--- src/rtl/mem_tile_net_responder_pkg.sv ---
// Shared types and constants for the memory-tile network responder: flit layout,
// FSM states, beat geometry and the saturating error-counter helper.
package mem_tile_net_responder_pkg;
  localparam int ADDR_WIDTH   = 32;
  localparam int WIDE_WIDTH   = 256;
  localparam int FLIT_SIZE    = 64;
  localparam int CORE_ID_W    = 2;
  localparam int BEATS        = WIDE_WIDTH / FLIT_SIZE;
  localparam int NARROW_BYTES = 8;
  localparam int WIDE_BYTES   = 32;
  localparam int BE_W         = WIDE_WIDTH / 8;
  localparam int BEAT_IDX_W   = 2;
  localparam int BEAT_CNT_W   = 3;
  localparam int LINE_OFF_W   = 5;
  localparam int BEAT_LSB     = 3;

  localparam logic [BEAT_CNT_W-1:0] BEAT_FULL = BEAT_CNT_W'(BEATS);
  localparam logic [BEAT_IDX_W-1:0] LAST_BEAT = BEAT_IDX_W'(BEATS - 1);

  typedef struct packed {
    logic [ADDR_WIDTH-1:0] addr;
    logic                  is_read;
    logic                  is_wide;
    logic [1:0]            transfer_type;
    logic [7:0]            payload_size;
    logic [FLIT_SIZE-1:0]  data;
    logic                  last_flit;
    logic [1:0]            ipriority;
    logic [CORE_ID_W-1:0]  src_core;
  } generic_flit_t;

  typedef enum logic [2:0] {IDLE, COLLECT, MEM_REQ, MEM_WAIT, RESP} resp_state_e;

  function automatic logic [7:0] sat_add8(input logic [7:0] a, input logic [1:0] inc);
    logic [8:0] s;
    s = {1'b0, a} + {7'b0, inc};
    return s[8] ? 8'hFF : s[7:0];
  endfunction
endpackage

--- src/rtl/mem_tile_net_responder_if.sv ---
// Router local-port and bank-side bus bundle; slave is the responder's view.
interface mem_tile_net_responder_if;
  import mem_tile_net_responder_pkg::*;

  logic                  net_req_in;
  generic_flit_t         net_flit_in;
  logic                  net_ack_out;
  logic                  net_req_out;
  generic_flit_t         net_flit_out;
  logic                  net_ack_in;
  logic                  mem_req;
  logic                  mem_we;
  logic [ADDR_WIDTH-1:0] mem_addr;
  logic [WIDE_WIDTH-1:0] mem_wdata;
  logic [BE_W-1:0]       mem_be;
  logic                  mem_gnt;
  logic                  mem_rvalid;
  logic [WIDE_WIDTH-1:0] mem_rdata;

  modport slave (
    input  net_req_in, net_flit_in, net_ack_in, mem_gnt, mem_rvalid, mem_rdata,
    output net_ack_out, net_req_out, net_flit_out, mem_req, mem_we, mem_addr, mem_wdata, mem_be
  );

  modport master (
    output net_req_in, net_flit_in, net_ack_in, mem_gnt, mem_rvalid, mem_rdata,
    input  net_ack_out, net_req_out, net_flit_out, mem_req, mem_we, mem_addr, mem_wdata, mem_be
  );
endinterface

--- src/rtl/mem_tile_net_responder_wide_beat_buffer.sv ---
// 4 x 64b line buffer: assembles write beats with per-beat byte enables and
// holds a captured read line for beat-by-beat disassembly.
module mem_tile_net_responder_wide_beat_buffer
  import mem_tile_net_responder_pkg::*;
(
  input  logic                  clk,
  input  logic                  rst_n,
  input  logic                  clr,
  input  logic                  wr_en,
  input  logic [BEAT_IDX_W-1:0] wr_idx,
  input  logic [FLIT_SIZE-1:0]  wr_data,
  input  logic                  load_en,
  input  logic [WIDE_WIDTH-1:0] load_line,
  input  logic [BEAT_IDX_W-1:0] rd_idx,
  output logic [FLIT_SIZE-1:0]  rd_data,
  output logic [WIDE_WIDTH-1:0] line_out,
  output logic [BE_W-1:0]       be_out
);
  logic [BEATS-1:0][FLIT_SIZE-1:0]    beat_q, beat_d;
  logic [BEATS-1:0][NARROW_BYTES-1:0] be_q, be_d;

  // Clear then write in the same cycle so a new packet's first beat lands in a clean line.
  always_comb begin
    beat_d = beat_q;
    be_d   = be_q;
    if (clr) begin
      beat_d = '0;
      be_d   = '0;
    end
    if (load_en) beat_d = load_line;
    if (wr_en) begin
      beat_d[wr_idx] = wr_data;
      be_d[wr_idx]   = '1;
    end
  end

  always_ff @(posedge clk or negedge rst_n) begin
    if (!rst_n) begin
      beat_q <= '0;
      be_q   <= '0;
    end else begin
      beat_q <= beat_d;
      be_q   <= be_d;
    end
  end

  assign rd_data  = beat_q[rd_idx];
  assign line_out = beat_q;
  assign be_out   = be_q;
endmodule

--- src/rtl/mem_tile_net_responder.sv ---
// Tile-side network endpoint: collects request flits, issues one bank access per
// packet and returns read data as response flits. One transaction in flight.
module mem_tile_net_responder
  import mem_tile_net_responder_pkg::*;
(
  input  logic                    clk,
  input  logic                    rst_n,
  input  logic                    srf_mode,
  mem_tile_net_responder_if.slave bus,
  output logic                    busy,
  output logic [7:0]              err_cnt
);
  resp_state_e           state_q, state_d;
  logic [BEAT_CNT_W-1:0] beat_cnt_q, beat_cnt_d;
  logic [ADDR_WIDTH-1:0] addr_q, addr_d;
  logic                  is_read_q, is_read_d;
  logic                  wide_q, wide_d;
  logic                  drop_q, drop_d;
  logic [1:0]            ttype_q, ttype_d;
  logic [1:0]            prio_q, prio_d;
  logic [CORE_ID_W-1:0]  src_q, src_d;
  logic [7:0]            err_q, err_d;
  logic [1:0]            err_inc;

  logic                  accept, eff_wide;
  logic                  buf_clr, buf_wr, buf_load;
  logic [BEAT_IDX_W-1:0] buf_wr_idx, buf_rd_idx;
  logic [FLIT_SIZE-1:0]  buf_rd_data;
  logic [WIDE_WIDTH-1:0] buf_line;
  logic [BE_W-1:0]       buf_be;
  generic_flit_t         rsp;
  logic [7:0]            unused_payload_size;

  assign unused_payload_size = bus.net_flit_in.payload_size;
  assign bus.net_ack_out = bus.net_req_in && (state_q == IDLE || state_q == COLLECT);
  assign accept          = bus.net_req_in && bus.net_ack_out;
  assign eff_wide        = bus.net_flit_in.is_wide && srf_mode;

  always_comb begin
    state_d    = state_q;
    beat_cnt_d = beat_cnt_q;
    addr_d     = addr_q;
    is_read_d  = is_read_q;
    wide_d     = wide_q;
    drop_d     = drop_q;
    ttype_d    = ttype_q;
    prio_d     = prio_q;
    src_d      = src_q;
    err_inc    = 2'd0;
    buf_clr    = 1'b0;
    buf_wr     = 1'b0;
    buf_wr_idx = '0;
    buf_load   = 1'b0;

    case (state_q)
      IDLE: begin
        if (accept) begin
          addr_d     = bus.net_flit_in.addr;
          is_read_d  = bus.net_flit_in.is_read;
          wide_d     = eff_wide;
          ttype_d    = bus.net_flit_in.transfer_type;
          prio_d     = bus.net_flit_in.ipriority;
          src_d      = bus.net_flit_in.src_core;
          drop_d     = 1'b0;
          beat_cnt_d = '0;
          buf_clr    = 1'b1;
          if (bus.net_flit_in.is_wide && !srf_mode) err_inc = err_inc + 2'd1;
          if (!bus.net_flit_in.is_read) begin
            buf_wr     = 1'b1;
            buf_wr_idx = eff_wide ? '0 : bus.net_flit_in.addr[LINE_OFF_W-1:BEAT_LSB];
          end
          if (eff_wide && !bus.net_flit_in.is_read) begin
            beat_cnt_d = BEAT_CNT_W'(1);
            state_d    = bus.net_flit_in.last_flit ? MEM_REQ : COLLECT;
          end else begin
            state_d = MEM_REQ;
          end
        end
      end
      COLLECT: begin
        if (accept) begin
          // Beats past the line are still consumed so the router drains the packet.
          if (beat_cnt_q < BEAT_FULL) begin
            buf_wr     = 1'b1;
            buf_wr_idx = beat_cnt_q[BEAT_IDX_W-1:0];
            beat_cnt_d = beat_cnt_q + BEAT_CNT_W'(1);
          end else if (!drop_q) begin
            drop_d  = 1'b1;
            err_inc = err_inc + 2'd1;
          end
          if (bus.net_flit_in.last_flit) state_d = MEM_REQ;
        end
      end
      MEM_REQ: begin
        if (bus.mem_gnt) state_d = is_read_q ? MEM_WAIT : IDLE;
      end
      MEM_WAIT: begin
        if (bus.mem_rvalid) begin
          buf_load   = 1'b1;
          beat_cnt_d = '0;
          state_d    = RESP;
        end
      end
      RESP: begin
        if (bus.net_ack_in) begin
          if (!wide_q || beat_cnt_q[BEAT_IDX_W-1:0] == LAST_BEAT) state_d = IDLE;
          else beat_cnt_d = beat_cnt_q + BEAT_CNT_W'(1);
        end
      end
      default: state_d = IDLE;
    endcase

    if (bus.mem_rvalid && state_q != MEM_WAIT) err_inc = err_inc + 2'd1;
  end

  assign err_d = sat_add8(err_q, err_inc);

  always_ff @(posedge clk or negedge rst_n) begin
    if (!rst_n) begin
      state_q    <= IDLE;
      beat_cnt_q <= '0;
      addr_q     <= '0;
      is_read_q  <= 1'b0;
      wide_q     <= 1'b0;
      drop_q     <= 1'b0;
      ttype_q    <= '0;
      prio_q     <= '0;
      src_q      <= '0;
      err_q      <= '0;
    end else begin
      state_q    <= state_d;
      beat_cnt_q <= beat_cnt_d;
      addr_q     <= addr_d;
      is_read_q  <= is_read_d;
      wide_q     <= wide_d;
      drop_q     <= drop_d;
      ttype_q    <= ttype_d;
      prio_q     <= prio_d;
      src_q      <= src_d;
      err_q      <= err_d;
    end
  end

  assign buf_rd_idx = wide_q ? beat_cnt_q[BEAT_IDX_W-1:0] : addr_q[LINE_OFF_W-1:BEAT_LSB];

  mem_tile_net_responder_wide_beat_buffer u_buf (
    .clk      (clk),
    .rst_n    (rst_n),
    .clr      (buf_clr),
    .wr_en    (buf_wr),
    .wr_idx   (buf_wr_idx),
    .wr_data  (bus.net_flit_in.data),
    .load_en  (buf_load),
    .load_line(bus.mem_rdata),
    .rd_idx   (buf_rd_idx),
    .rd_data  (buf_rd_data),
    .line_out (buf_line),
    .be_out   (buf_be)
  );

  always_comb begin
    bus.mem_req   = 1'b0;
    bus.mem_we    = 1'b0;
    bus.mem_addr  = '0;
    bus.mem_wdata = '0;
    bus.mem_be    = '0;
    if (state_q == MEM_REQ) begin
      bus.mem_req  = 1'b1;
      bus.mem_we   = !is_read_q;
      bus.mem_addr = {addr_q[ADDR_WIDTH-1:LINE_OFF_W], LINE_OFF_W'(0)};
      if (!is_read_q) begin
        bus.mem_wdata = buf_line;
        bus.mem_be    = buf_be;
      end
    end
  end

  // Response flit is built purely from registered state, so it holds until acked.
  always_comb begin
    rsp = '0;
    if (state_q == RESP) begin
      rsp.addr          = wide_q ? {addr_q[ADDR_WIDTH-1:LINE_OFF_W], beat_cnt_q[BEAT_IDX_W-1:0],
                                    BEAT_LSB'(0)} : addr_q;
      rsp.is_read       = 1'b0;
      rsp.is_wide       = wide_q;
      rsp.transfer_type = ttype_q;
      rsp.payload_size  = wide_q ? 8'(WIDE_BYTES) : 8'(NARROW_BYTES);
      rsp.data          = buf_rd_data;
      rsp.last_flit     = !wide_q || beat_cnt_q[BEAT_IDX_W-1:0] == LAST_BEAT;
      rsp.ipriority     = prio_q;
      rsp.src_core      = src_q;
    end
    bus.net_req_out  = (state_q == RESP);
    bus.net_flit_out = rsp;
  end

  assign busy    = (state_q != IDLE);
  assign err_cnt = err_q;
endmodule
--- src/flat_wrapper.sv ---
// flat-port wrapper written by rule: the top's interface ports become plain ports
module mem_tile_net_responder_flat import mem_tile_net_responder_pkg::*;
  (clk, rst_n, srf_mode, busy, err_cnt, bus_net_req_in, bus_net_flit_in, bus_net_ack_in, bus_mem_gnt, bus_mem_rvalid, bus_mem_rdata, bus_net_ack_out, bus_net_req_out, bus_net_flit_out, bus_mem_req, bus_mem_we, bus_mem_addr, bus_mem_wdata, bus_mem_be);
  mem_tile_net_responder_if bus_i ();
  input  logic clk;
  input  logic rst_n;
  input  logic srf_mode;
  output logic busy;
  output logic [7:0] err_cnt;
  input wire logic [$bits(bus_i.net_req_in)-1:0] bus_net_req_in;
  input wire logic [$bits(bus_i.net_flit_in)-1:0] bus_net_flit_in;
  input wire logic [$bits(bus_i.net_ack_in)-1:0] bus_net_ack_in;
  input wire logic [$bits(bus_i.mem_gnt)-1:0] bus_mem_gnt;
  input wire logic [$bits(bus_i.mem_rvalid)-1:0] bus_mem_rvalid;
  input wire logic [$bits(bus_i.mem_rdata)-1:0] bus_mem_rdata;
  output wire logic [$bits(bus_i.net_ack_out)-1:0] bus_net_ack_out;
  output wire logic [$bits(bus_i.net_req_out)-1:0] bus_net_req_out;
  output wire logic [$bits(bus_i.net_flit_out)-1:0] bus_net_flit_out;
  output wire logic [$bits(bus_i.mem_req)-1:0] bus_mem_req;
  output wire logic [$bits(bus_i.mem_we)-1:0] bus_mem_we;
  output wire logic [$bits(bus_i.mem_addr)-1:0] bus_mem_addr;
  output wire logic [$bits(bus_i.mem_wdata)-1:0] bus_mem_wdata;
  output wire logic [$bits(bus_i.mem_be)-1:0] bus_mem_be;
  assign bus_i.net_req_in = bus_net_req_in;
  assign bus_i.net_flit_in = bus_net_flit_in;
  assign bus_i.net_ack_in = bus_net_ack_in;
  assign bus_i.mem_gnt = bus_mem_gnt;
  assign bus_i.mem_rvalid = bus_mem_rvalid;
  assign bus_i.mem_rdata = bus_mem_rdata;
  assign bus_net_ack_out = bus_i.net_ack_out;
  assign bus_net_req_out = bus_i.net_req_out;
  assign bus_net_flit_out = bus_i.net_flit_out;
  assign bus_mem_req = bus_i.mem_req;
  assign bus_mem_we = bus_i.mem_we;
  assign bus_mem_addr = bus_i.mem_addr;
  assign bus_mem_wdata = bus_i.mem_wdata;
  assign bus_mem_be = bus_i.mem_be;
  mem_tile_net_responder u_core (.clk(clk), .rst_n(rst_n), .srf_mode(srf_mode), .bus(bus_i), .busy(busy), .err_cnt(err_cnt));
endmodule
--- config.mk ---
export PLATFORM = asap7
export DESIGN_NAME = mem_tile_net_responder_flat
export DESIGN_NICKNAME = d
export VERILOG_FILES = /design/src/rtl/mem_tile_net_responder_pkg.sv /design/src/rtl/mem_tile_net_responder_if.sv /design/src/rtl/mem_tile_net_responder_wide_beat_buffer.sv /design/src/rtl/mem_tile_net_responder.sv /design/src/flat_wrapper.sv
export SDC_FILE = /design/constraint.sdc
export NUM_CORES = 1
export LEC_CHECK = 0
export ABC_AREA = 1
export BUFFER_PORTS_ARGS = -buffer_cell BUFx2_ASAP7_75t_R
export CAP_MARGIN = 15
export CORE_ASPECT_RATIO = 0.8
export CORE_MARGIN = 2.5
export CORE_UTILIZATION = 58
export CORNER = TC
export CTS_CLUSTER_SIZE = 40
export DETAILED_ROUTE_END_ITERATION = 12
export GPL_ROUTABILITY_DRIVEN = 0
export PLACE_DENSITY = 0.88
export SLEW_MARGIN = 0
export SYNTH_ARGS = -nofsm -noshare
export SYNTH_HDL_FRONTEND = slang
export SYNTH_SLANG_ARGS = --single-unit
--- constraint.sdc ---
# times in ps, capacitances in fF
create_clock -name clk -period 1050 [get_ports clk]
set_input_delay 52.5 -clock clk [delete_from_list [all_inputs] [get_ports clk]]
set_output_delay 52.5 -clock clk [all_outputs]
set_load 0.5 [all_outputs]
==> results.cfg, run 1 <==
[outcome]
outcome = finished with violations
violations = hold timing, slew limit

[pwr]
power_mw = 2.36
leakagePower_nw = 349
pwr_density_cell_mw_per_mm2 = 5130
ir_drop_mv = 2.87

[global_routing]
grt_max_degree = 130
grt_pass1_vias = 29632
overflow = 0
grt_pass1_wl_um = 18700
track_usage = 0.170

[worst_hold_path]
min_path_type = in2async

[floorplanning]
core_area_um2 = 606
die_y_um = 27.2
row_count = 81
chipWidth_um = 32.7
start_util = 0.589
io_pins = 822
die_area_um2 = 890

[detailed_routing]
wl_m4_um = 2490
viasPerCell = 7.52
drtPass1Iterations = 4
top_layer = M6
vias = 33272
wl_m2_um = 3380
wl_per_cell_um = 2.99
wl_m3_um = 6190
drc_errors = 0
wl_um = 13200
antenna_left = 0
drt-initial-drc-count = 831

[sta]
hold_viol = 1
rsz0062_at_grt = no
worst_pin_slew_ps = 341
fin_setup_tns_ps = 0
holdWs_ps = -2.42
setup_viol = 0
period_share = 0.730
relSlewSlack = -0.0651
period_needed_ps = 766
clock_skew_ps = 11.1
max_freq_ghz = 1.31
final_max_slew_viol_count = 117

[synthesis]
syn-cell-area_um2 = 357
synthCells = 2820
synth_cell_types = 34
ys_seq_area_frac = 0.364
synth_area_leader_cell = DFFASRHQNx1
ys_ff_latch = 343
yosys_warnings = 1
synth.avg_cell_area_um2 = 0.127
yosysTopAreaCellShare = 0.364
yosys-top-cells-area = DFFASRHQNx1 (36%), NAND2x1 (13%), OAI22x1 (10%), NOR2x1 (9.4%), AO21x1 (7.9%)

[job]
max-cap-violations = 0

[placement]
postPlaceCellArea_um2 = 421
dp_hpwl_um = 9020
portBuffers = 801

[worst_setup_path]
cp-start-kind = flop
required_ps = 998
timing.rr.start = u_core.state_q[1]$_DFFE_PN0P_
cp_data_arrival_time_ps = 713
critical_path_class = reg2out
path_max_fanout = 105
crit_chain = INVx1, OR3x1, BUFx3, NOR2x1, BUFx3, INVx4, BUFx6f, NOR2x1, BUFx2
critical_path.startpoint = u_core.state_q[2]$_DFFE_PN0P_
critPathCaptureType = primary output
slowest_stage = DFFASRHQNx1
slowest_delay_ps = 86
reg2reg_depth = 10

[layout]
num-nets-final = 4588
syn2layout_area_growth_pct = 29.1
drive_gt1_frac = 0.319
num_antenna_cells = 0
final_area_um2 = 461
utilization = 0.761

[cts]
cts_tree = built
clk_latency_ps = 95
cts_resized = 0
cts_root_buf = BUFx8
cts.sinks = 343
clkTransAtPathRegs_ps = 18
htree_levels = 1
numCtsBuffers = 20
clock_path_buffers = 3
Yosys cell counts:
cell type and number:
BUFx4 2, OA22x2 1, INVx2 2, INVx3 1, AND2x2 33, AND3x1 8, XOR2x2 3, TIEHIx1 1
OR3x1 5, AOI21x1 73, NOR3x1 1, OA21x2 2, AO21x1 324, XNOR2x2 1, OAI21x1 149, FAx1 1
NAND2x1 532, AOI22x1 1, NOR2x1 384, BUFx6f 14, INVx1 376, NOR3x2 1, OR4x1 1, OAI22x1 257
TIELOx1 1, NAND3x1 72, NOR2x2 3, NAND2x2 5, BUFx2 179, BUFx4f 22, BUFx5 2, DFFASRHQNx1 343
OR2x2 1, BUFx3 19
what timing repair did:
| action | CTS | global route |
|---|---|---|
| setup buffers | 0 | 0 |
| hold buffers | 421 | 0 |
| endpoints found under the hold margin | 379 | 0 |
final cells by class:
class | instances | area, um^2
Tap cell | 203 | 5.92
Timing Repair Buffer | 1254 | 93.7
Fill cell | 2546 | 145
Clock inverter | 5 | 1.06
Tie cell | 355 | 15.5
Inverter | 379 | 16.8
Multi-Input combinational cell | 1858 | 191
Sequential cell | 343 | 130
Clock buffer | 30 | 7.44
worst paths after layout:
path                       slack [ps]                                    to
min reg2reg                        59             u_core.drop_q$_DFFE_PN0P_
min                                -2  u_core.u_buf.line_out[122]$_DFF_PN0_
max in group asynchronous         762  u_core.u_buf.line_out[100]$_DFF_PN0_
max reg2reg                       311  u_core.u_buf.line_out[106]$_DFF_PN0_
min in group clk                    4  u_core.u_buf.line_out[193]$_DFF_PN0_
max                               284                     bus_mem_wdata[94]
cells by family (layout without fill, tap and decap cells):
family | count (synthesis) | in the layout | synth area share
AND/OR/NAND/NOR | 1046 | 1046 | 0.273
AO/OA/AOI/OAI | 807 | 807 | 0.258
buffers and inverters | 617 | 1668 | 0.102
flip-flops | 343 | 343 | 0.364
XOR/XNOR | 4 | 4 | 0.00180
other | 2 | 355 | 0.000245
adder cells (fa/ha/maj) | 1 | 1 | 0.000572
through the flow:
stage	hold slack (ps)	setup slack [ps]	cells
3_5_place_dp	58.6	420	3969
3_3_place_gp	58.4	424	3969
2_1_floorplan	31.3	654	3173
6_report	-2.42	284	4427
4_1_cts	0.178	341	4425
5_1_grt	0.579	275	4427
routing by layer:
metal,vias up,global-route usage
M1,11431,-
M2,17134,0.330
M3,3975,0.341
M4,720,0.0832
M5,12,0.0815
M6,0,0
M7,-,0
power by group:
part / switching (mW) / internal, mW
logic: 0.802 / 0.549
clock network: 0.147 / 0.151
registers: 0.186 / 0.530
registers in the layout (all words and copies together) (netlist names):
register and flops:
u_core.beat_cnt_q 3, u_core.state_q 3, u_core.ttype_q 2, u_core.addr_q 32
u_core.prio_q 2, u_core.err_cnt 8, u_core.u_buf.line_out 256, u_core.wide_q 1
u_core.drop_q 1, u_core.src_q 2, u_core.is_read_q 1, u_core.u_buf.be_out 32
critical path, delay by kind of cell (launching register included):
kind	cells	cell delay [ps]
flip-flops	1	86
buffers and inverters	6	321
AND/OR/NAND/NOR	3	97
cells in the final DEF, fill, tap and decap left out, drive strengths merged, types with 2 or more instances in the layout:
cell       Yosys  layout
OA21           2       2
AOI21         73      73
AND2          33      33
NAND3         72      72
NAND2        537     537
OR3            5       5
TIEHI          1     343
DFFASRHQN    343     343
TIELO          1      12
OAI21        149     149
INV          379     382
OAI22        257     257
AND3           8       8
AO21         324     324
NOR3           2       2
XOR2           3       3
NOR2         387     387
BUF          238    1284
CKINVDC        0       2
No activity file was read; power rests on OpenSTA's default activity.
==> inputs of run 2 (changes only) <==
Settings changed: CORE_UTILIZATION 58 to 54, PLACE_DENSITY 0.88 to 0.83.
Clock period 1050 ps to 790 ps, I/O delays scaled along.
==> results.cfg, run 2 (same netlist as run 1, synthesis figures left out) <==
[worst_setup_path]
critPathCaptureType = primary output
critical_path_class = reg2out
path_max_fanout = 64
cp-start-kind = flop
cp_data_arrival_time_ps = 669
required_ps = 751

[cts]
cts_root_buf = BUFx8
clock_path_buffers = 3
numCtsBuffers = 20
cts_tree = built
cts_setup_buffers = 0
clkTransAtPathRegs_ps = 22
cts.sinks = 343
htree_levels = 1
clk_latency_ps = 95

[sta]
period_needed_ps = 708
max_freq_ghz = 1.41
period_share = 0.896
final_max_slew_viol_count = 0
clock_skew_ps = 11.2
worst_pin_slew_ps = 313
hold_viol = 0
setup_viol = 0
relSlewSlack = 0.0217
rsz0062_at_grt = no
holdWs_ps = 0.559
fin_setup_tns_ps = 0

[layout]
largest_reg_flops = 256
num_antenna_cells = 0
num-nets-final = 4899
num-fill-cells = 2690
syn2layout_area_growth_pct = 35.9
drive_gt1_frac = 0.365
mostFrequentLayoutCell = BUFx2
most-common-layout-cells = BUFx2 (1,521), NAND2x1 (532), NOR2x1 (384)

[pwr]
ir_drop_mv = 3.51
seq_power_share = 0.295
power.combinational.fraction = 0.581
p_switching_mw = 1.53
leakagePower_nw = 375
pwr_density_cell_mw_per_mm2 = 6660
swShare = 0.473
p_int_mw = 1.70
clkPwrFrac = 0.124

[floorplanning]
io_pins = 822
chipWidth_um = 33.7
start_util = 0.549
row_count = 84
core_area_um2 = 650
die_y_um = 28.0
die_area_um2 = 945

[detailed_routing]
wl_m3_um = 6560
wl_m2_um = 3610
antenna_left = 0
viasPerCell = 7.40
wl_m4_um = 2450
drc_errors = 0
wl_um = 13900
wl_per_cell_um = 2.92
drtPass1Iterations = 7
drt-initial-drc-count = 885
vias = 35127

[job]
max-cap-violations = 0

[global_routing]
track_usage = 0.167
overflow = 0
grt_max_degree = 125
grt_pass1_wl_um = 19600
grt_pass1_vias = 31633

[placement]
dp_hpwl_um = 8960
portBuffers = 801

[worst_hold_path]
min_path_type = in2reg

[outcome]
outcome = finished, final reports clean
run 2: worst paths after layout:
check                                                  from                              endpoint  slack [ps]  cells past startpoint
max                           u_core.state_q[2]$_DFFE_PN0P_                     bus_mem_wdata[96]          82                      9
min                                      bus_mem_rdata[196]  u_core.u_buf.line_out[196]$_DFF_PN0_         0.6                      6
max reg2reg                   u_core.state_q[1]$_DFFE_PN0P_   u_core.u_buf.line_out[98]$_DFF_PN0_         176                     12
min reg2reg                u_core.u_buf.be_out[2]$_DFF_PN0_      u_core.u_buf.be_out[2]$_DFF_PN0_          59                      1
max in group asynchronous                             rst_n         u_core.addr_q[15]$_DFFE_PN0P_         673                      4
min in group asynchronous                             rst_n  u_core.u_buf.line_out[186]$_DFF_PN0_           3                      4
run 2: power by group through the flow:
stage	Clock, mW	Combinational [mW]	Sequential [mW]
CTS	0.396	1.81	0.940
global route	0.413	1.94	0.958
floorplan	0	1.38	0.909
finish	0.401	1.88	0.952
global placement	0	1.66	0.948
detailed placement	0	1.68	0.950
run 2: final cells by class:
class	instances	area [um^2]	area share
Sequential cell	343	130	0.268
Inverter	379	16.8	0.0346
Tie cell	355	15.5	0.0320
Multi-Input combinational cell	1858	191	0.393
Clock buffer	31	7.93	0.0163
Tap cell	211	6.15	0.0127
Timing Repair Buffer	1565	118	0.243
Clock inverter	2	0.262	0.000541
run 2: critical path, cell delays in order, from the launching register on:
cell and delay, ps:
DFFASRHQNx1 86, INVx1 47, OR3x1 26, BUFx3 54, NOR2x1 23, BUFx3 42, INVx4 93, BUFx10 70
NOR2x1 28, BUFx2 29
run 2: routing by layer:
| layer | track usage | up-vias | share of wire |
|---|---|---|---|
| M2 | 0.324 | 17994 | 0.26 |
| M1 | - | 12051 | - |
| M7 | 0.00164 | - | 0.0013 |
| M6 | 0.000514 | 11 | 0.00087 |
| M5 | 0.0793 | 31 | 0.086 |
| M3 | 0.339 | 4208 | 0.47 |
| M4 | 0.0732 | 832 | 0.18 |
run 2: what timing repair did:
action / CTS / global route
setup endpoints to repair: 0 / 0
endpoints found under the hold margin: 423 / 4
hold buffers: 717 / 3
run 2: metrics by stage:
step	util	total power [mW]	cell area (um^2)	std cells	setup WS (ps)
final	0.746	3.23	485	4744	81.9
after CTS	0.743	3.14	483	4737	130
after global placement	0.650	2.61	423	3987	235
after detailed placement	0.650	2.63	423	3987	234
after floorplan	-	2.29	373	3173	394
after global routing	0.746	3.31	485	4744	89.3
==> inputs of run 3 (changes only) <==
Settings changed: CORE_UTILIZATION 54 to 58, PLACE_DENSITY 0.83 to 0.88.
Clock period 790 ps to 860 ps, I/O delays scaled along.
==> results.cfg, run 3 (same netlist as run 1, synthesis figures left out) <==
[pwr]
pwr_density_cell_mw_per_mm2 = 6280
ir_drop_mv = 7.32
leakagePower_nw = 361

[layout]
most-common-layout-cells = BUFx2 (1,350), NAND2x1 (532), NOR2x1 (384)
utilization = 0.778
syn2layout_area_growth_pct = 32.0
mostFrequentLayoutCell = BUFx2
fin_cells = 4563
num-fill-cells = 2301
drive_gt1_frac = 0.340
num-nets-final = 4723
largest_reg_flops = 256
num_antenna_cells = 0

[worst_setup_path]
reg2reg_depth = 9
path_max_fanout = 62
required_ps = 817
critical_path_class = reg2out
critical_path.startpoint = u_core.state_q[2]$_DFFE_PN0P_
r2r_end = u_core.u_buf.line_out[103]$_DFF_PN0_
critPathCaptureType = primary output
cp-start-kind = flop
rrSetupSlack_ps = 162
crit_path_end = bus_mem_wdata[76]
timing.rr.start = u_core.state_q[1]$_DFFE_PN0P_
cp_data_arrival_time_ps = 661

[detailed_routing]
drtPass1Iterations = 7
drt-initial-drc-count = 900
wl_um = 13900
wl_per_cell_um = 3.05
viasPerCell = 7.59
vias = 34636
drc_errors = 0
antenna_left = 0

[cts]
htree_levels = 1
clk_latency_ps = 95
clock_path_buffers = 3
cts_setup_buffers = 0
cts.sinks = 343
clkTransAtPathRegs_ps = 23
cts_root_buf = BUFx8
numCtsBuffers = 20
cts_tree = built

[sta]
period_needed_ps = 704
worst_pin_slew_ps = 399
setup_viol = 0
relSlewSlack = -0.246
hold_viol = 0
rsz0062_at_grt = no
clock_skew_ps = 10.6
fin_setup_tns_ps = 0
max_freq_ghz = 1.42
period_share = 0.818
final_max_slew_viol_count = 118
holdWs_ps = 0.894

[floorplanning]
core_area_um2 = 606
start_util = 0.589
die_y_um = 27.2
chipWidth_um = 32.7
die_area_um2 = 890
row_count = 81
io_pins = 822

[job]
max-cap-violations = 0

[placement]
portBuffers = 801
dp_cells = 3978
dp_hpwl_um = 9090

[global_routing]
grt_pass1_vias = 30923
overflow = 0
grt_pass1_wl_um = 19600
grt_max_degree = 130
track_usage = 0.178

[outcome]
outcome = finished with violations
violations = slew limit

[worst_hold_path]
min_path_type = in2reg
-- run 3: changes by cell type in the layout (fill, tap and decap cells not counted) --
cell     previous run  this run
INVx11              1         0
INVx4               2         5
BUFx8              10         9
BUFx2            1521      1350
BUFx3              17        18
BUFx24              3         1
BUFx16f            19        18
BUFx6f             17        14
BUFx10              9        13
INVx3               3         1
-- run 3: layout make-up --
| cell class | instances | area (um^2) | share of cell area |
|---|---|---|---|
| clock buffer | 34 | 8.54 | 0.0181 |
| clock inverter | 2 | 0.175 | 0.000371 |
| inverter | 379 | 16.8 | 0.0356 |
| multi-input combinational | 1858 | 191 | 0.404 |
| sequential | 343 | 130 | 0.276 |
| tap | 203 | 5.92 | 0.0126 |
| tie | 355 | 15.5 | 0.0329 |
| timing repair buffer | 1389 | 104 | 0.220 |
-- run 3: worst min path at each step --
stage                                           from                                  end  slack (ps)  cells past startpoint
floorplan                                      rst_n         u_core.addr_q[0]$_DFFE_PN0P_          22                      0
finish                             bus_mem_rdata[86]  u_core.u_buf.line_out[86]$_DFF_PN0_         0.9                      6
global placement    u_core.u_buf.be_out[0]$_DFF_PN0_     u_core.u_buf.be_out[0]$_DFF_PN0_          59                      1
CTS                                bus_mem_rdata[34]  u_core.u_buf.line_out[34]$_DFF_PN0_       0.009                      6
global route                       bus_mem_rdata[34]  u_core.u_buf.line_out[34]$_DFF_PN0_         0.3                      6
detailed placement  u_core.u_buf.be_out[5]$_DFF_PN0_     u_core.u_buf.be_out[5]$_DFF_PN0_          59                      1
-- run 3: layer usage --
layer  up-vias  GRT usage  routed length, um
M1       11702          -                  -
M2       17478      0.344               3370
M3        4609      0.358               6480
M4         833     0.0871               2780
M5          14     0.0854               1270
M6           0          0                  2
M7           -          0                  0
-- run 3: power breakdown --
part           switching [mW]  leakage (nW)  internal (mW)
Sequential              0.231          53.2          0.647
Clock                   0.177          13.3          0.207
Combinational            1.00           294          0.697
Total                    1.41           361           1.55
-- run 3: repair_timing --
item,4_1_cts,5_1_grt
setup endpoints to repair,0,0
resized for setup,0,0
endpoints found under the hold margin,434,1
hold buffers,547,1
-- run 3: critical path, stage by stage (launching register included) --
cell and delay [ps]:
DFFASRHQNx1 88, INVx1 45, OR3x1 25, BUFx3 53, NOR2x1 23, BUFx3 42, INVx4 82, BUFx10 65
NOR2x1 32, BUFx2 30
-- run 3: metrics by stage --
stage | instance area [um^2] | power (mW) | setup WS, ps
final | 471 | 2.96 | 156
after global routing | 471 | 3.02 | 135
after CTS | 471 | 2.88 | 189
after detailed placement | 422 | 2.41 | 229
after global placement | 422 | 2.39 | 230
after floorplan | 373 | 2.10 | 464
